Note: the PDK is modified. The flow below ran on ASAP7 with modified .lib files, in which the cells' delays, pin capacitances and power were randomly rescaled. The results are therefore not those of the original ASAP7. The other PDK files (.lef, .gds, wire RC) are unchanged.

## src/rtl/calc_entry_ctrl.sv

```systemverilog
// Keypad-to-ALU sequencer: collects operand A, an operator and operand B from
// decoded key codes, then issues one ALU operation guarded by a watchdog.
module calc_entry_ctrl #(
  parameter int MAX_DIGITS = 4,
  parameter int TIMEOUT    = 1024
) (
  input  logic       IN_clk,
  input  logic       IN_rst_n,
  input  logic       IN_key_valid,
  input  logic [3:0] IN_key_code,
  input  logic       IN_alu_done,
  output logic       OUT_key_ready,
  output logic [7:0] OUT_SRCH,
  output logic [7:0] OUT_SRCL,
  output logic [7:0] OUT_DSTH,
  output logic [7:0] OUT_DSTL,
  output logic [7:0] OUT_ALU_OP,
  output logic       OUT_start,
  output logic       OUT_finish,
  output logic       OUT_error,
  output logic [2:0] OUT_dbg_state
);

  localparam int CW  = $clog2(MAX_DIGITS + 1);
  localparam int WDW = (TIMEOUT > 1) ? $clog2(TIMEOUT) : 1;

  typedef enum logic [2:0] {
    S_ENTER_A = 3'd0,
    S_ENTER_B = 3'd1,
    S_ISSUE   = 3'd2,
    S_WAIT    = 3'd3,
    S_DONE    = 3'd4
  } state_e;

  state_e          state_q, state_d;
  logic [15:0]     acc_a_q, acc_a_d;
  logic [15:0]     acc_b_q, acc_b_d;
  logic [CW-1:0]   cnt_a_q, cnt_a_d;
  logic [CW-1:0]   cnt_b_q, cnt_b_d;
  logic [7:0]      op_q, op_d;
  logic [WDW-1:0]  wd_q, wd_d;

  logic        is_digit;
  logic        is_op;
  logic        is_eq;
  logic [7:0]  op_code;
  logic [15:0] digit_ext;
  logic        wd_expired;

  // Valid/ready: a key is consumed only in a cycle where IN_key_valid and
  // OUT_key_ready are both high; keys offered while not ready are dropped.
  assign is_digit   = IN_key_valid && (IN_key_code <= 4'd9);
  assign is_op      = IN_key_valid && (IN_key_code >= 4'hA) && (IN_key_code <= 4'hE);
  assign is_eq      = IN_key_valid && (IN_key_code == 4'hF);
  assign digit_ext  = {12'd0, IN_key_code};
  assign wd_expired = (wd_q == '0);

  always_comb begin
    op_code = 8'h00;
    case (IN_key_code)
      4'hA:    op_code = 8'h01;
      4'hB:    op_code = 8'h02;
      4'hC:    op_code = 8'h04;
      4'hD:    op_code = 8'h08;
      4'hE:    op_code = 8'h10;
      default: op_code = 8'h00;
    endcase
  end

  always_ff @(posedge IN_clk or negedge IN_rst_n) begin
    if (!IN_rst_n) begin
      state_q <= S_ENTER_A;
    end else begin
      state_q <= state_d;
    end
  end

  always_comb begin
    state_d = state_q;
    case (state_q)
      S_ENTER_A: if (is_op && (cnt_a_q != '0)) state_d = S_ENTER_B;
      S_ENTER_B: if (is_eq && (cnt_b_q != '0)) state_d = S_ISSUE;
      S_ISSUE:   state_d = S_WAIT;
      S_WAIT: begin
        // A done arriving in the expiry cycle still counts as success
        if (IN_alu_done)     state_d = S_DONE;
        else if (wd_expired) state_d = S_ENTER_A;
      end
      S_DONE:    state_d = S_ENTER_A;
      default:   state_d = S_ENTER_A;
    endcase
  end

  always_comb begin
    OUT_key_ready = (state_q == S_ENTER_A) || (state_q == S_ENTER_B);
    OUT_start     = (state_q == S_ISSUE);
    OUT_finish    = (state_q == S_DONE);
    OUT_error     = (state_q == S_WAIT) && !IN_alu_done && wd_expired;
    OUT_dbg_state = state_q;
  end

  always_ff @(posedge IN_clk or negedge IN_rst_n) begin
    if (!IN_rst_n) begin
      acc_a_q <= '0;
      acc_b_q <= '0;
      cnt_a_q <= '0;
      cnt_b_q <= '0;
      op_q    <= '0;
      wd_q    <= '0;
    end else begin
      acc_a_q <= acc_a_d;
      acc_b_q <= acc_b_d;
      cnt_a_q <= cnt_a_d;
      cnt_b_q <= cnt_b_d;
      op_q    <= op_d;
      wd_q    <= wd_d;
    end
  end

  always_comb begin
    acc_a_d = acc_a_q;
    acc_b_d = acc_b_q;
    cnt_a_d = cnt_a_q;
    cnt_b_d = cnt_b_q;
    op_d    = op_q;
    wd_d    = wd_q;
    case (state_q)
      S_ENTER_A: begin
        if (is_digit && (cnt_a_q < CW'(MAX_DIGITS))) begin
          acc_a_d = acc_a_q * 16'd10 + digit_ext;
          cnt_a_d = cnt_a_q + CW'(1);
        end
        if (is_op && (cnt_a_q != '0)) op_d = op_code;
      end
      S_ENTER_B: begin
        if (is_digit && (cnt_b_q < CW'(MAX_DIGITS))) begin
          acc_b_d = acc_b_q * 16'd10 + digit_ext;
          cnt_b_d = cnt_b_q + CW'(1);
        end
        // The operator may be changed until operand B has started
        if (is_op && (cnt_b_q == '0)) op_d = op_code;
      end
      S_ISSUE: wd_d = WDW'(TIMEOUT - 1);
      S_WAIT: begin
        if (!IN_alu_done) begin
          if (wd_expired) begin
            acc_a_d = '0;
            acc_b_d = '0;
            cnt_a_d = '0;
            cnt_b_d = '0;
            op_d    = '0;
          end else begin
            wd_d = wd_q - WDW'(1);
          end
        end
      end
      S_DONE: begin
        acc_a_d = '0;
        acc_b_d = '0;
        cnt_a_d = '0;
        cnt_b_d = '0;
        op_d    = '0;
      end
      default: ;
    endcase
  end

  assign OUT_SRCH   = acc_a_q[15:8];
  assign OUT_SRCL   = acc_a_q[7:0];
  assign OUT_DSTH   = acc_b_q[15:8];
  assign OUT_DSTL   = acc_b_q[7:0];
  assign OUT_ALU_OP = op_q;

endmodule

```

## config.mk

```make
export PLATFORM = asap7
export DESIGN_NAME = calc_entry_ctrl
export DESIGN_NICKNAME = d
export VERILOG_FILES = /design/src/rtl/calc_entry_ctrl.sv
export SDC_FILE = /design/constraint.sdc
export NUM_CORES = 1
export LEC_CHECK = 0
export BC_NLDM_LIB_FILES = /design/modified/asap7sc7p5t_AO_RVT_FF_nldm_211120.lib /design/modified/asap7sc7p5t_INVBUF_RVT_FF_nldm_220122.lib /design/modified/asap7sc7p5t_OA_RVT_FF_nldm_211120.lib /design/modified/asap7sc7p5t_SIMPLE_RVT_FF_nldm_211120.lib /design/modified/asap7sc7p5t_SEQ_RVT_FF_nldm_220123.lib
export BUFFER_PORTS_ARGS = -buffer_cell BUFx2_ASAP7_75t_R
export CAP_MARGIN = 20
export CORE_ASPECT_RATIO = 1.4
export CORE_MARGIN = 1
export CORE_UTILIZATION = 52
export CORNER = BC
export CTS_CLUSTER_DIAMETER = 50
export DETAILED_ROUTE_END_ITERATION = 6
export GPL_TIMING_DRIVEN = 0
export PLACE_DENSITY = 0.76
export SYNTH_ARGS = -nofsm -noshare
export SYNTH_HDL_FRONTEND = slang
export SYNTH_SLANG_ARGS = --single-unit
```

## constraint.sdc

```tcl
# times in ps, capacitances in fF
create_clock -name IN_clk -period 440 [get_ports IN_clk]
set_clock_uncertainty 20 [all_clocks]
set_input_delay 44 -clock IN_clk [delete_from_list [all_inputs] [get_ports IN_clk]]
set_output_delay 44 -clock IN_clk [all_outputs]
set_load 0.5 [all_outputs]
```

## asap7_excerpts/config.mk

```make
# Some lines of asap7/config.mk
# The design's config.mk overrides what is set with ?=.
export DONT_USE_CELLS          = *x1p*_ASAP7* *xp*_ASAP7*
export DONT_USE_CELLS          += SDF* ICG*
export IO_PLACER_H             ?= M4
export IO_PLACER_V             ?= M5
export PLACE_DENSITY ?= 0.60
export MIN_ROUTING_LAYER       ?= M2
export MIN_CLK_ROUTING_LAYER   ?= M4
export MAX_ROUTING_LAYER       ?= M7
```

## asap7_excerpts/tech.lef

```lef
# Some lines of asap7/lef/asap7_tech_1x_201209.lef
LAYER M2
  TYPE ROUTING ;
  DIRECTION HORIZONTAL ;
  WIDTH 0.018 ;
  PITCH 0.045 0.036 ;
END M2
LAYER M3
  TYPE ROUTING ;
  DIRECTION VERTICAL ;
  PITCH 0.036 ;
  WIDTH 0.018 ;
END M3
LAYER M4
  TYPE ROUTING ;
  DIRECTION HORIZONTAL ;
  PITCH 0.048 ;
  WIDTH 0.024 ;
END M4
LAYER M5
  TYPE ROUTING ;
  DIRECTION VERTICAL ;
  PITCH 0.048 ;
  WIDTH 0.024 ;
END M5
LAYER M6
  TYPE ROUTING ;
  DIRECTION HORIZONTAL ;
  PITCH 0.064 ;
  WIDTH 0.032 ;
END M6
LAYER M7
  TYPE ROUTING ;
  DIRECTION VERTICAL ;
  PITCH 0.064 ;
  WIDTH 0.032 ;
  TYPE ROUTING ;
  DIRECTION VERTICAL ;
END M7
# Some lines of asap7/lef/asap7sc7p5t_28_R_1x_220121a.lef
SITE asap7sc7p5t
  CLASS CORE ;
  SIZE 0.054 BY 0.270 ;
END asap7sc7p5t
```

## asap7_excerpts/setRC.tcl

```tcl
# Some lines of asap7/setRC.tcl
# kohm/um and fF/um, for estimates until the routed wires are extracted.
set_layer_rc -layer M2 -resistance 4.62311E-02 -capacitance 1.84542E-01
set_layer_rc -layer M3 -resistance 3.63251E-02 -capacitance 1.53955E-01
set_layer_rc -layer M4 -resistance 2.03083E-02 -capacitance 1.89434E-01
set_layer_rc -layer M5 -resistance 1.93005E-02 -capacitance 1.71593E-01
set_layer_rc -layer M6 -resistance 1.18619E-02 -capacitance 1.76146E-01
set_layer_rc -layer M7 -resistance 1.25311E-02 -capacitance 1.47030E-01
set_wire_rc -signal -resistance 3.23151E-02 -capacitance 1.73323E-01
set_wire_rc -clock -resistance 5.13971E-02 -capacitance 1.44549E-01
```

## asap7_excerpts/modified/cells.lib

```liberty
/* modified .lib (not the original values) */
/* An excerpt, not the whole library; the values are the modified ones that the flow read. Cells:
   for some kinds of gate, the type with the most total area after synthesis of run 1. Some cells of
   the worst setup path after synthesis of run 1 are included. Delay tables are given for some arcs
   of that path, cut to the rows and columns near its slews and loads. Of an arc's conditions, only
   those that set its delay on the path are kept. The other tables are samples, cut to their first
   index points. All files have the units and conditions of the first. Everything else is left out.
   */
/* /design/modified/asap7sc7p5t_AO_RVT_FF_nldm_211120.lib (modified) */
library (asap7sc7p5t_AO_RVT_FF_nldm_211120) {
  delay_model : table_lookup;
  capacitive_load_unit (1,ff);
  leakage_power_unit : "1pW";
  time_unit : "1ps";
  voltage_unit : "1V";
  nom_voltage : 0.77;
  lu_table_template (delay_template_7x7_x1) {
    variable_1 : input_net_transition;
    variable_2 : total_output_net_capacitance;
  }
  power_lut_template (power_template_7x7_x1) {
    variable_1 : input_transition_time;
    variable_2 : total_output_net_capacitance;
  }
  cell (AO21x1_ASAP7_75t_R) {
    area : 0.08748;
    leakage_power () {
      value : 68.0725;
    }
    pin (Y) {
      direction : output;
      function : "(A1 * A2) + (B)";
      max_capacitance : 46.08;
      internal_power () {
        related_pin : "B";
        when : "(!A1 * !A2)";
        rise_power (power_template_7x7_x1) {
          index_1 ("5, 10");
          index_2 ("0.72, 1.44");
          values ( \
            "0.135774, 0.142161", \
            "0.129254, 0.13451" \
          );
        }
      }
    }
    pin (A1) {
      direction : input;
      capacitance : 0.719209;
      rise_capacitance : 0.719209;
      fall_capacitance : 0.709453;
    }
    pin (A2) {
      direction : input;
      capacitance : 0.735641;
      rise_capacitance : 0.735641;
      fall_capacitance : 0.735441;
    }
    pin (B) {
      direction : input;
      capacitance : 0.735977;
      rise_capacitance : 0.727109;
      fall_capacitance : 0.735977;
    }
  }
  cell (AO22x1_ASAP7_75t_R) {
    area : 0.13122;
    pin (Y) {
      direction : output;
      function : "(A1 * A2) + (B1 * B2)";
      max_capacitance : 46.08;
      timing () {
        related_pin : "B2";
        timing_sense : positive_unate;
        timing_type : combinational;
        when : "(!A1 * A2 * B1)";
        cell_fall (delay_template_7x7_x1) {
          index_1 ("5, 10");
          index_2 ("0.72, 1.44, 2.88");
          values ( \
            "16.3353, 18.5828, 22.354", \
            "17.5955, 19.8306, 23.62" \
          );
        }
      }
    }
    pin (A1) {
      direction : input;
      capacitance : 0.48154;
      rise_capacitance : 0.48154;
      fall_capacitance : 0.481269;
    }
    pin (A2) {
      direction : input;
      capacitance : 0.523268;
      rise_capacitance : 0.516844;
      fall_capacitance : 0.523268;
    }
    pin (B1) {
      direction : input;
      capacitance : 0.509804;
      rise_capacitance : 0.509804;
      fall_capacitance : 0.503781;
    }
    pin (B2) {
      direction : input;
      capacitance : 0.54071;
      rise_capacitance : 0.54071;
      fall_capacitance : 0.54004;
    }
  }
}
/* /design/modified/asap7sc7p5t_INVBUF_RVT_FF_nldm_220122.lib (modified) */
library (asap7sc7p5t_INVBUF_RVT_FF_nldm_211120) {
  lu_table_template (delay_template_7x7_x1) {
    variable_1 : input_net_transition;
    variable_2 : total_output_net_capacitance;
  }
  cell (BUFx2_ASAP7_75t_R) {
    area : 0.0729;
    leakage_power () {
      value : 108.723;
    }
    pin (Y) {
      direction : output;
      function : "A";
      max_capacitance : 92.16;
      timing () {
        related_pin : "A";
        timing_sense : positive_unate;
        timing_type : combinational;
        cell_rise (delay_template_7x7_x1) {
          index_1 ("5, 10");
          index_2 ("1.44, 2.88, 5.76");
          values ( \
            "14.5013, 17.1148, 21.749", \
            "16.2437, 18.8505, 23.4876" \
          );
        }
      }
    }
    pin (A) {
      direction : input;
      capacitance : 0.577042;
      rise_capacitance : 0.577042;
      fall_capacitance : 0.576706;
    }
  }
  cell (INVx1_ASAP7_75t_R) {
    area : 0.04374;
    leakage_power () {
      value : 22.8313;
    }
    pin (Y) {
      direction : output;
      function : "!A";
      max_capacitance : 46.08;
      timing () {
        related_pin : "A";
        timing_sense : negative_unate;
        timing_type : combinational;
        cell_rise (delay_template_7x7_x1) {
          index_1 ("5, 10");
          index_2 ("0.72, 1.44");
          values ( \
            "5.3025, 7.31871", \
            "6.81146, 9.03558" \
          );
        }
      }
    }
    pin (A) {
      direction : input;
      capacitance : 0.587996;
      rise_capacitance : 0.587963;
      fall_capacitance : 0.587996;
    }
  }
}
/* /design/modified/asap7sc7p5t_OA_RVT_FF_nldm_211120.lib (modified) */
library (asap7sc7p5t_OA_RVT_FF_nldm_211120) {
  lu_table_template (delay_template_7x7_x1) {
    variable_1 : input_net_transition;
    variable_2 : total_output_net_capacitance;
  }
  cell (OA21x2_ASAP7_75t_R) {
    area : 0.10206;
    leakage_power () {
      value : 91.1626;
    }
    pin (Y) {
      direction : output;
      function : "(A1 * B) + (A2 * B)";
      max_capacitance : 92.16;
      timing () {
        related_pin : "B";
        timing_sense : positive_unate;
        timing_type : combinational;
        when : "(A1 * !A2)";
        cell_fall (delay_template_7x7_x1) {
          index_1 ("5, 10, 20");
          index_2 ("1.44, 2.88");
          values ( \
            "16.9559, 19.8978", \
            "19.2048, 22.1481", \
            "23.426, 26.3966" \
          );
        }
      }
    }
    pin (A1) {
      direction : input;
      capacitance : 0.618357;
      rise_capacitance : 0.61012;
      fall_capacitance : 0.618357;
    }
    pin (A2) {
      direction : input;
      capacitance : 0.64849;
      rise_capacitance : 0.64849;
      fall_capacitance : 0.648421;
    }
    pin (B) {
      direction : input;
      capacitance : 0.636321;
      rise_capacitance : 0.636321;
      fall_capacitance : 0.629252;
    }
  }
}
/* /design/modified/asap7sc7p5t_SIMPLE_RVT_FF_nldm_211120.lib (modified) */
library (asap7sc7p5t_SIMPLE_RVT_FF_nldm_250407) {
  lu_table_template (delay_template_7x7) {
    variable_1 : input_net_transition;
    variable_2 : total_output_net_capacitance;
  }
  power_lut_template (power_template_7x7) {
    variable_1 : input_transition_time;
    variable_2 : total_output_net_capacitance;
  }
  cell (AND2x2_ASAP7_75t_R) {
    area : 0.08748;
    pin (Y) {
      direction : output;
      function : "(A * B)";
      max_capacitance : 92.16;
      timing () {
        related_pin : "A";
        timing_sense : positive_unate;
        timing_type : combinational;
        cell_fall (delay_template_7x7) {
          index_1 ("5, 10");
          index_2 ("1.44, 2.88, 5.76");
          values ( \
            "12.8663, 14.8292, 18.1659", \
            "14.3461, 16.3091, 19.6497" \
          );
        }
      }
    }
    pin (A) {
      direction : input;
      capacitance : 0.531595;
      rise_capacitance : 0.531595;
      fall_capacitance : 0.520982;
    }
    pin (B) {
      direction : input;
      capacitance : 0.54239;
      rise_capacitance : 0.541571;
      fall_capacitance : 0.54239;
    }
  }
  cell (AND3x1_ASAP7_75t_R) {
    area : 0.08748;
    cell_leakage_power : 60.6134;
    leakage_power () {
      value : 60.6134;
    }
    pin (Y) {
      direction : output;
      function : "(A * B * C)";
      max_capacitance : 46.08;
    }
    pin (A) {
      direction : input;
      capacitance : 0.614123;
      rise_capacitance : 0.613277;
      fall_capacitance : 0.614123;
    }
    pin (B) {
      direction : input;
      capacitance : 0.5757;
      rise_capacitance : 0.5757;
      fall_capacitance : 0.565199;
    }
    pin (C) {
      direction : input;
      capacitance : 0.606692;
      rise_capacitance : 0.606692;
      fall_capacitance : 0.595469;
    }
  }
  cell (FAx1_ASAP7_75t_R) {
    area : 0.20412;
    cell_leakage_power : 101.801;
    leakage_power () {
      value : 101.801;
    }
    pin (CON) {
      direction : output;
      function : "(!A * !B) + (!A * !CI) + (!B * !CI)";
      max_capacitance : 46.08;
      timing () {
        related_pin : "CI";
        timing_sense : negative_unate;
        timing_type : combinational;
        when : "(!A * B)";
        cell_rise (delay_template_7x7) {
          index_1 ("5, 10");
          index_2 ("1.44, 2.88, 5.76");
          values ( \
            "16.142, 23.1832, 37.073", \
            "17.491, 24.5828, 38.5168" \
          );
        }
      }
    }
    pin (SN) {
      direction : output;
      function : "(A * B * !CI) + (A * !B * CI) + (!A * B * CI) + (!A * !B * !CI)";
      max_capacitance : 46.08;
    }
    pin (A) {
      direction : input;
      capacitance : 2.00241;
      rise_capacitance : 2.00241;
      fall_capacitance : 2.00057;
    }
    pin (B) {
      direction : input;
      capacitance : 2.19714;
      rise_capacitance : 2.19394;
      fall_capacitance : 2.19714;
    }
    pin (CI) {
      direction : input;
      capacitance : 1.61826;
      rise_capacitance : 1.61606;
      fall_capacitance : 1.61826;
    }
  }
  cell (NAND2x1_ASAP7_75t_R) {
    area : 0.08748;
    cell_leakage_power : 91.2785;
    leakage_power () {
      value : 91.2785;
    }
    pin (Y) {
      direction : output;
      function : "(!A) + (!B)";
      max_capacitance : 46.08;
      timing () {
        related_pin : "A";
        timing_sense : negative_unate;
        timing_type : combinational;
        cell_rise (delay_template_7x7) {
          index_1 ("5, 10");
          index_2 ("0.72, 1.44, 2.88");
          values ( \
            "5.81621, 7.3179, 10.237", \
            "7.04549, 8.55615, 11.4951" \
          );
        }
      }
    }
    pin (A) {
      direction : input;
      capacitance : 1.11135;
      rise_capacitance : 1.11135;
      fall_capacitance : 1.07667;
    }
    pin (B) {
      direction : input;
      capacitance : 1.11297;
      rise_capacitance : 1.11131;
      fall_capacitance : 1.11297;
    }
  }
  cell (NOR2x1_ASAP7_75t_R) {
    area : 0.08748;
    cell_leakage_power : 33.0285;
    leakage_power () {
      value : 33.0285;
    }
    pin (Y) {
      direction : output;
      function : "(!A * !B)";
      max_capacitance : 46.08;
      timing () {
        related_pin : "B";
        timing_sense : negative_unate;
        timing_type : combinational;
        cell_fall (delay_template_7x7) {
          index_1 ("40, 80");
          index_2 ("0.72, 1.44, 2.88");
          values ( \
            "13.1171, 17.1299, 23.6087", \
            "16.7167, 21.9963, 30.5131" \
          );
        }
      }
    }
    pin (A) {
      direction : input;
      capacitance : 0.980496;
      rise_capacitance : 0.947475;
      fall_capacitance : 0.980496;
    }
    pin (B) {
      direction : input;
      capacitance : 0.993771;
      rise_capacitance : 0.993771;
      fall_capacitance : 0.992007;
    }
  }
  cell (OR3x1_ASAP7_75t_R) {
    area : 0.08748;
    cell_leakage_power : 75.719;
    leakage_power () {
      value : 75.719;
    }
    pin (Y) {
      direction : output;
      function : "(A) + (B) + (C)";
      max_capacitance : 46.08;
      timing () {
        related_pin : "A";
        timing_sense : positive_unate;
        timing_type : combinational;
        cell_rise (delay_template_7x7) {
          index_1 ("5, 10");
          index_2 ("0.72, 1.44, 2.88");
          values ( \
            "9.28654, 11.2215, 14.8482", \
            "10.5947, 12.5321, 16.1658" \
          );
        }
      }
    }
    pin (A) {
      direction : input;
      capacitance : 0.692917;
      rise_capacitance : 0.692917;
      fall_capacitance : 0.691615;
    }
    pin (B) {
      direction : input;
      capacitance : 0.649978;
      rise_capacitance : 0.637548;
      fall_capacitance : 0.649978;
    }
    pin (C) {
      direction : input;
      capacitance : 0.685044;
      rise_capacitance : 0.671153;
      fall_capacitance : 0.685044;
    }
  }
  cell (TIEHIx1_ASAP7_75t_R) {
    area : 0.04374;
    cell_leakage_power : 0.968628;
    leakage_power () {
      value : 0.968628;
    }
    pin (H) {
      direction : output;
      function : "1";
    }
  }
  cell (XNOR2x2_ASAP7_75t_R) {
    area : 0.16038;
    cell_leakage_power : 143.559;
    leakage_power () {
      value : 143.559;
    }
    pin (Y) {
      direction : output;
      function : "(A * B) + (!A * !B)";
      max_capacitance : 92.16;
      internal_power () {
        related_pin : "B";
        rise_power (power_template_7x7) {
          index_1 ("5, 10");
          index_2 ("1.44, 2.88, 5.76");
          values ( \
            "1.33251, 1.35354, 1.37139", \
            "1.31978, 1.33955, 1.35849" \
          );
        }
      }
    }
    pin (A) {
      direction : input;
      capacitance : 1.23375;
      rise_capacitance : 1.22645;
      fall_capacitance : 1.23375;
    }
    pin (B) {
      direction : input;
      capacitance : 1.15635;
      rise_capacitance : 1.15635;
      fall_capacitance : 1.04677;
    }
  }
  cell (XOR2x2_ASAP7_75t_R) {
    area : 0.16038;
    pin (Y) {
      direction : output;
      function : "(A * !B) + (!A * B)";
      max_capacitance : 92.16;
      timing () {
        related_pin : "A";
        timing_sense : positive_unate;
        timing_type : combinational;
        when : "!B";
        cell_fall (delay_template_7x7) {
          index_1 ("40, 80");
          index_2 ("1.44, 2.88");
          values ( \
            "23.3773, 25.5164", \
            "29.5531, 31.7836" \
          );
        }
      }
    }
    pin (A) {
      direction : input;
      capacitance : 1.13524;
      rise_capacitance : 1.04734;
      fall_capacitance : 1.13524;
    }
    pin (B) {
      direction : input;
      capacitance : 1.23318;
      rise_capacitance : 1.23318;
      fall_capacitance : 1.22573;
    }
  }
}
/* /design/modified/asap7sc7p5t_SEQ_RVT_FF_nldm_220123.lib (modified) */
library (asap7sc7p5t_SEQ_RVT_FF_nldm_220123) {
  lu_table_template (delay_template_7x7) {
    variable_1 : input_net_transition;
    variable_2 : total_output_net_capacitance;
  }
  power_lut_template (passive_power_template_7x1) {
    variable_1 : input_transition_time;
  }
  cell (DFFASRHQNx1_ASAP7_75t_R) {
    area : 0.37908;
    leakage_power () {
      value : 253.592;
    }
    pin (QN) {
      direction : output;
      function : "IQN";
      max_capacitance : 46.08;
      timing () {
        related_pin : "CLK";
        timing_sense : non_unate;
        timing_type : rising_edge;
        cell_fall (delay_template_7x7) {
          index_1 ("5, 10");
          index_2 ("2.88, 5.76, 11.52");
          values ( \
            "57.5106, 69.3596, 88.4686", \
            "59.4022, 71.2476, 90.3559" \
          );
        }
      }
    }
    pin (CLK) {
      direction : input;
      capacitance : 0.503152;
      rise_capacitance : 0.503152;
      fall_capacitance : 0.502958;
      internal_power () {
        when : "(!D * !RESETN * !SETN * !QN)";
        rise_power (passive_power_template_7x1) {
          index_1 ("5, 10");
          values ( \
            "0.471645, 0.464821" \
          );
        }
      }
    }
    pin (D) {
      direction : input;
      capacitance : 0.623429;
      rise_capacitance : 0.623429;
      fall_capacitance : 0.620511;
    }
    pin (RESETN) {
      direction : input;
      capacitance : 0.802909;
      rise_capacitance : 0.802909;
      fall_capacitance : 0.800303;
    }
    pin (SETN) {
      direction : input;
      capacitance : 1.16446;
      rise_capacitance : 1.16211;
      fall_capacitance : 1.16446;
    }
    ff (IQN,IQNN) {
      clear : "!SETN";
      clocked_on : "CLK";
      next_state : "!D";
      preset : "!RESETN";
    }
  }
}
```

Results with the modified .lib:
The excerpt's cells in the synthesized netlist of run 1
instances and area
  library cell      number  total area (µm²)
  DFFASRHQNx1       56      21.228
  XNOR2x2           49      7.859
  AO21x1            53      4.636
  XOR2x2            28      4.491
  AND3x1            41      3.587
  NAND2x1           39      3.412
  OA21x2            32      3.266
  OR3x1             37      3.237
  INVx1             73      3.193
  NOR2x1            35      3.062
  AND2x2            29      2.537
  AO22x1            18      2.362
  BUFx2             28      2.041
  FAx1              5       1.021
  TIEHIx1           1       0.044
  other types (36)  174     21.724
  total             698     87.699

Slew, load and delay along the worst setup path after synthesis of run 1
OpenSTA, ideal clock, no wires.

launch
  path kind = flip-flop to flip-flop
  clock arrival at the launching flip-flop = 0.0 ps

arc by arc
  library cell  timing arc  edges       input transition (ps)  fanout  output load (fF)  arc delay (ps)
  DFFASRHQNx1   CLK->QN     rise->fall  0.0                    5       5.16              65.0
  XOR2x2        A->Y        fall->fall  46.3                   2       1.68              24.7
  AND2x2        A->Y        fall->fall  8.2                    1       1.62              14.1
  FAx1          CI->CON     fall->rise  7.0                    3       3.33              25.9
  NOR2x1        B->Y        rise->fall  50.7                   2       1.19              16.9
  OA21x2        A2->Y       fall->fall  19.8                   1       0.54              26.8
  AO22x1        B2->Y       fall->fall  8.2                    2       1.86              20.5
  OA21x2        B->Y        fall->fall  12.9                   3       2.71              23.0
  NOR2x1        A->Y        fall->rise  15.3                   2       1.76              14.2
  XNOR2x2       A->Y        rise->rise  17.7                   4       3.93              22.0
  AND5x2        D->Y        rise->rise  13.1                   4       3.93              29.9
  XOR2x2        B->Y        rise->rise  16.9                   1       0.71              21.1
  AO22x2        B1->Y       rise->rise  5.6                    1       0.62              13.7

at the end point
  data arrival time = 317.8 ps
  required time = 402.0 ps
  slack = 84.1 ps

Results with the modified .lib:
==> results.json, run 1 <==
{
  "status": "complete, but fails checks",
  "violations": "hold timing",
  "syn_area_per_cell_um2": 0.126,
  "maxCapViolCount": 0,
  "comb_power_share": 0.757,
  "hold_viol_final": 3,
  "syn-cell-area_um2": 87.7,
  "synth_compound_area_frac": 0.240,
  "pin_count": 55,
  "drt_iter0_markers": 142,
  "cts_tree": "built",
  "clkLatencyLatePin_ps": 52,
  "rrSetupSlack_ps": 59,
  "grt_pass1_vias": 6284,
  "crit_path_start_kind": "register",
  "synth_top_cell_by_area": "DFFASRHQNx1",
  "r2r_start": "acc_b_q[1]",
  "htree_levels": 2,
  "layout-drive-gt1-share": 0.372,
  "required_ps": 456,
  "switching_share": 0.405,
  "syn_inst": 698,
  "clockRootBuffer": "BUFx4",
  "layout_commonest_cell": "BUFx2",
  "internal_power_mw": 1.42,
  "portBuffers": 50,
  "dp_hpwl_mm": 1.40,
  "worstPathMaxFanout": 5,
  "ir_drop_v": 0.00852,
  "grt_pass1_wl_mm": 2.88,
  "layout_common_cells": "BUFx2, INVx1, DFFASRHQNx1, TIEHIx1, AO21x1",
  "synth.top_cell.area_share": 0.242,
  "synth_xor_area_frac": 0.145,
  "numCtsBuffers": 5,
  "area_growth_pct": 11.8,
  "grt_max_degree": 57,
  "synth_simple_gate_area_share": 0.256,
  "worst_ep_arrival_time_ps": 397,
  "coreArea_um2": 165,
  "worst_hold_path_type": "primary input to asynchronous set/reset pin",
  "grt_overflow": 0,
  "via_count": 6535,
  "fin_nets": 828,
  "die_w_um": 13.0,
  "n_antenna_cell": 0,
  "drt_wl_total_mm": 1.75,
  "fillers": 918,
  "slew_viol_final": 0,
  "worst_slew_pin_slew_ps": 223,
  "p_leak_nw": 58.8,
  "drc": 0,
  "p_switching_mw": 0.969,
  "clkSlewWorstSetupHoldPaths_ps": 28,
  "ys_ff_latch": 56,
  "hold-worst-slack_ps": -1.57,
  "avgRoutedWirePerCell_um": 1.88,
  "slew_headroom": 0.304,
  "avgViaCountPerCell": 7.05,
  "cts_sinks": 56,
  "grtUsageTotal": 0.0954,
  "post-cts-setup-buffers": 0,
  "first_pass_iters": 4,
  "cts_buffer_depth": 2,
  "synthTopCellsByArea": "DFFASRHQNx1, XNOR2x2, AO21x1",
  "synth_top_flop_cell": "DFFASRHQNx1",
  "rows": 56,
  "synth_comb_area_leader": "simple AND/OR/NAND/NOR gates",
  "synth_seq_area_share": 0.242,
  "period_minus_slack_ps": 381,
  "synthAdderAreaFrac": 0.0221,
  "min_period_over_period": 0.865,
  "setup_violations": 0,
  "p_total_mw": 2.39,
  "ant_nets": 0,
  "sequentialPowerShare": 0.204,
  "synthDistinctLibCells": 51,
  "die-area_um2": 225,
  "fmax_mhz": 2630,
  "dieHeight_um": 17.4,
  "async_flop_share": 1.00,
  "gp_congestion": 0.575,
  "crit_type": "register to register",
  "start_util": 0.532,
  "synth_warnings": 1,
  "p_clk_frac": 0.039,
  "r2r_cells": 12,
  "powerDensity_nw_per_um2": 24400,
  "tns_ps": 0,
  "cp-end-kind": "register",
  "r2r_end": "acc_b_q[15]",
  "rsz0062_at_grt": "no"
}
[through the flow]
stage          hold WS (ps)  cells  utilization  setup slack, ps  cell area (um2)
2_1_floorplan          3.21    755            -             84.1             90.2
3_3_place_gp           35.1    917        0.589             67.7             97.1
3_5_place_dp           36.1    917        0.589             64.0             97.1
4_1_cts                1.43    927        0.594             59.5             98.0
5_1_grt               0.789    927        0.594             45.7             98.0
6_report              -1.57    927        0.594             59.4             98.0
[layout make-up]
cell class | instances | area [um2] | share of cell area
Tie cell | 59 | 2.58 | 0.0263
Sequential cell | 56 | 21.2 | 0.217
Clock inverter | 2 | 0.175 | 0.00179
Inverter | 80 | 3.62 | 0.0369
Tap cell | 112 | 3.27 | 0.0333
Buffer | 52 | 4.64 | 0.0473
Timing Repair Buffer | 53 | 3.86 | 0.0394
Clock buffer | 5 | 0.510 | 0.00521
Multi-Input combinational cell | 508 | 58.1 | 0.593
[worst max-delay path, stage by stage (launching register included)]
cell and delay [ps]:
DFFASRHQNx1 76, XOR2x2 26, AND2x2 14, FAx1 28, NOR2x1 19, OA21x2 28
AO22x1 21, OA21x2 24, NOR2x1 16, XNOR2x2 23, AND5x2 31, AND4x1 20
AO221x2 15
[synthesized netlist by cell type (all sizes together), types with 5 or more instances]
master / n
AND4: 23
NAND3: 7
OAI21: 17
NOR2: 35
AND2: 29
OR3: 38
OR2: 14
XOR2: 28
XNOR2: 51
AOI211: 5
NAND2: 39
MAJ: 7
AND3: 42
OR4: 6
AO221: 8
BUF: 52
AOI21: 11
DFFASRHQN: 56
AO22: 20
FA: 5
INV: 80
OAI22: 5
OA21: 32
OA211: 6
AO21: 53
[registers in the layout, indices dropped and copies added (netlist names)]
register	flops
acc_b_q	16
OUT_dbg_state	3
cnt_b_q	3
OUT_ALU_OP	5
cnt_a_q	3
acc_a_q	16
wd_q	10
[timing repair]
item	CTS	global route
endpoints found under the setup margin	0	0
resized for setup	0	0
endpoints found under the hold margin	3	0
hold buffers	3	0
[how the worst max path moves through the flow]
stage                from          end  slack [ps]  cells after the start
3_3_place_gp   acc_b_q[1]  acc_b_q[14]          68                     12
4_1_cts        acc_b_q[1]  acc_b_q[14]          59                     12
5_1_grt        acc_b_q[2]  acc_b_q[15]          46                     13
2_1_floorplan  acc_b_q[1]  acc_b_q[14]          84                     12
3_5_place_dp   acc_b_q[1]  acc_b_q[14]          64                     12
6_report       acc_b_q[1]  acc_b_q[15]          59                     12
[power groups by stage]
stage / sequential [mW] / clock [mW] / combinational [mW]
2_1_floorplan: 0.487 / 0 / 1.62
3_3_place_gp: 0.494 / 0 / 1.79
3_5_place_dp: 0.496 / 0 / 1.81
4_1_cts: 0.488 / 0.0960 / 1.81
5_1_grt: 0.493 / 0.100 / 1.88
6_report: 0.488 / 0.0942 / 1.81
[kinds of logic (layout without fill, tap and decap cells)]
family	count (synthesis)	count (layout)
AND/OR/NAND/NOR	240	240
flip-flops	56	56
other	2	59
XOR/XNOR	79	79
AO/OA/AOI/OAI	177	177
buffers and inverters	132	192
adder cells (fa/ha/maj)	12	12
[routing by layer]
metal,up-vias,wire [um],GRT usage
M1,2546,-,-
M2,3635,572,0.195
M3,298,1010,0.225
M4,56,122,0.0158
M5,0,44,0.0217
M6,0,0,0
M7,-,0,0
Power figures use the tool's default switching activity.
==> inputs of run 2 (changes only) <==
==> constraint.sdc (replaced) <==
# times in ps, capacitances in fF
create_clock -name IN_clk -period 390 [get_ports IN_clk]
set_clock_uncertainty 20 [all_clocks]
set_input_delay 39 -clock IN_clk [delete_from_list [all_inputs] [get_ports IN_clk]]
set_output_delay 39 -clock IN_clk [all_outputs]
set_load 10 [all_outputs]
Results with the modified .lib:
==> run 2 against run 1 <==
- the run now ends clean
- clock-buffer cell count stayed put
- core utilization rose by 0.28 points
- clock power increased by 14%
==> results.json, run 2 (synthesis results as in run 1) <==
{
  "grt_pass1_vias": 6288,
  "multiInputGateArea_um2": 58.1,
  "use_m3": 0.225,
  "grtUsageTotal": 0.0956,
  "grt_use_m4": 0.0158,
  "dpl_worst_slack_ps": 14.0,
  "avgRoutedWirePerCell_um": 1.88,
  "drc": 0,
  "slew_headroom": 0.319,
  "via_count": 6586,
  "fin_nets": 834,
  "busiest_layer": "M3",
  "cp-end-kind": "register",
  "ir_drop_v": 0.0126,
  "crit_family": "simple AND/OR/NAND/NOR gates",
  "clkSlewWorstSetupHoldPaths_ps": 27,
  "dpl.cell_count": 917,
  "cts_buffer_depth": 2,
  "tns_ps": 0,
  "biggestRegsByFlops": "acc_a_q: 16 flops, acc_b_q: 16 flops, wd_q: 10 flops",
  "rows": 56,
  "portBuffers": 50,
  "powerDensity_nw_per_um2": 29900,
  "min_period_over_period": 0.969,
  "slowest_delay_ps": 76,
  "numCtsBuffers": 5,
  "pin_count": 55,
  "status": "complete, no violations",
  "coreArea_um2": 165,
  "avgViaCountPerCell": 7.06,
  "crit_path_start_kind": "register",
  "dr_wl_m4_um": 126,
  "final_util": 0.597,
  "ant_nets": 0,
  "n_antenna_cell": 0,
  "p_leak_nw": 59.4,
  "grt_max_degree": 57,
  "die_w_um": 13.0,
  "register_area_um2": 21.2,
  "layout_common_cells": "BUFx2, INVx1, DFFASRHQNx1, TIEHIx1, AO21x1",
  "place_area_um2": 97.1,
  "fmax_mhz": 2650,
  "maxCapViolCount": 0,
  "grt_overflow": 0,
  "worst_ep_arrival_time_ps": 394,
  "worstPathMaxFanout": 5,
  "crit_type": "register to register",
  "htree_levels": 2,
  "worst_slew_pin_slew_ps": 218,
  "dieHeight_um": 17.4,
  "p_total_mw": 2.94,
  "hold-worst-slack_ps": 3.62,
  "design_area_um2": 98.5,
  "die-area_um2": 225,
  "grt_use_m2": 0.195,
  "cp_slowest_cell": "DFFASRHQNx1",
  "rsz0062_at_grt": "no",
  "slew_viol_final": 0,
  "drt_iter0_markers": 142,
  "cts_sinks": 56,
  "cts_tree": "built",
  "first_pass_iters": 3,
  "hold_viol_final": 0,
  "period_minus_slack_ps": 378,
  "crit_chain": "XOR2x2, AND2x2, FAx1, NOR2x1, OA21x2, AO22x1, OA21x2, NOR2x1, XNOR2x2, AND5x2, AND4x1, AO221x2",
  "clkLatencyLatePin_ps": 53,
  "layout_commonest_cell": "BUFx2",
  "required_ps": 406,
  "setup_violations": 0,
  "layout-drive-gt1-share": 0.376,
  "gp_congestion": 0.575,
  "stdcell_count": 933,
  "critical_path_buf_inv_count": 0,
  "worst_hold_path_type": "primary input to register",
  "grt_pass1_wl_mm": 2.89,
  "worst_slack_ps": 12.1,
  "wl_m2_um": 573,
  "fillers": 912,
  "cts_resized": 0,
  "area_growth_pct": 12.3,
  "m3WireLength_mm": 1.01,
  "drt_wl_total_mm": 1.75,
  "dp_hpwl_mm": 1.40,
  "start_util": 0.532,
  "clockRootBuffer": "BUFx4"
}
## run 2: changes by cell type in the layout (fill, tap and decap cells not counted)
cell / delta
BUFx2: +4
BUFx3: +2
## run 2: report_power, final
group | switching [mW] | internal, mW
clock | 0.0709 | 0.0360
sequential | 0.0770 | 0.473
combinational | 1.18 | 1.11
total | 1.33 | 1.61
## run 2: per-layer routing
| metal | part of all wire | vias up |
|---|---|---|
| M4 | 0.072 | 52 |
| M3 | 0.58 | 318 |
| M6 | 0 | 0 |
| M1 | - | 2558 |
| M2 | 0.33 | 3658 |
| M5 | 0.025 | 0 |
| M7 | 0 | - |
## run 2: layout make-up
type	count	area share
Multi-Input combinational cell	508	0.590
Sequential cell	56	0.216
Buffer	52	0.0471
Timing Repair Buffer	59	0.0440
Inverter	80	0.0367
Tap cell	112	0.0332
Tie cell	59	0.0262
Clock buffer	5	0.00518
Clock inverter	2	0.00178
## run 2: path summary, 6_finish.rpt
path                             start                to  slack [ps]  depth (start not counted)
setup / recovery            acc_b_q[1]       acc_b_q[15]          12                         12
hold / removal             IN_alu_done  OUT_dbg_state[2]           4                          4
setup reg to reg            acc_b_q[1]       acc_b_q[15]          12                         12
hold reg to reg            acc_a_q[15]       acc_a_q[15]          37                          2
max in group asynchronous     IN_rst_n       acc_b_q[15]         290                          2
min in group asynchronous     IN_rst_n           wd_q[3]           7                          2
## run 2: timing repair
item                                   CTS  global route
endpoints found under the hold margin    5            10
setup buffers                            0             2
hold buffers                             6             1
setup endpoints to repair                0             2
## run 2: tightest hold or removal path: cells and delay by family
family,cells,cell delay (ps)
buffers and inverters,3,40
AND/OR/NAND/NOR,1,12
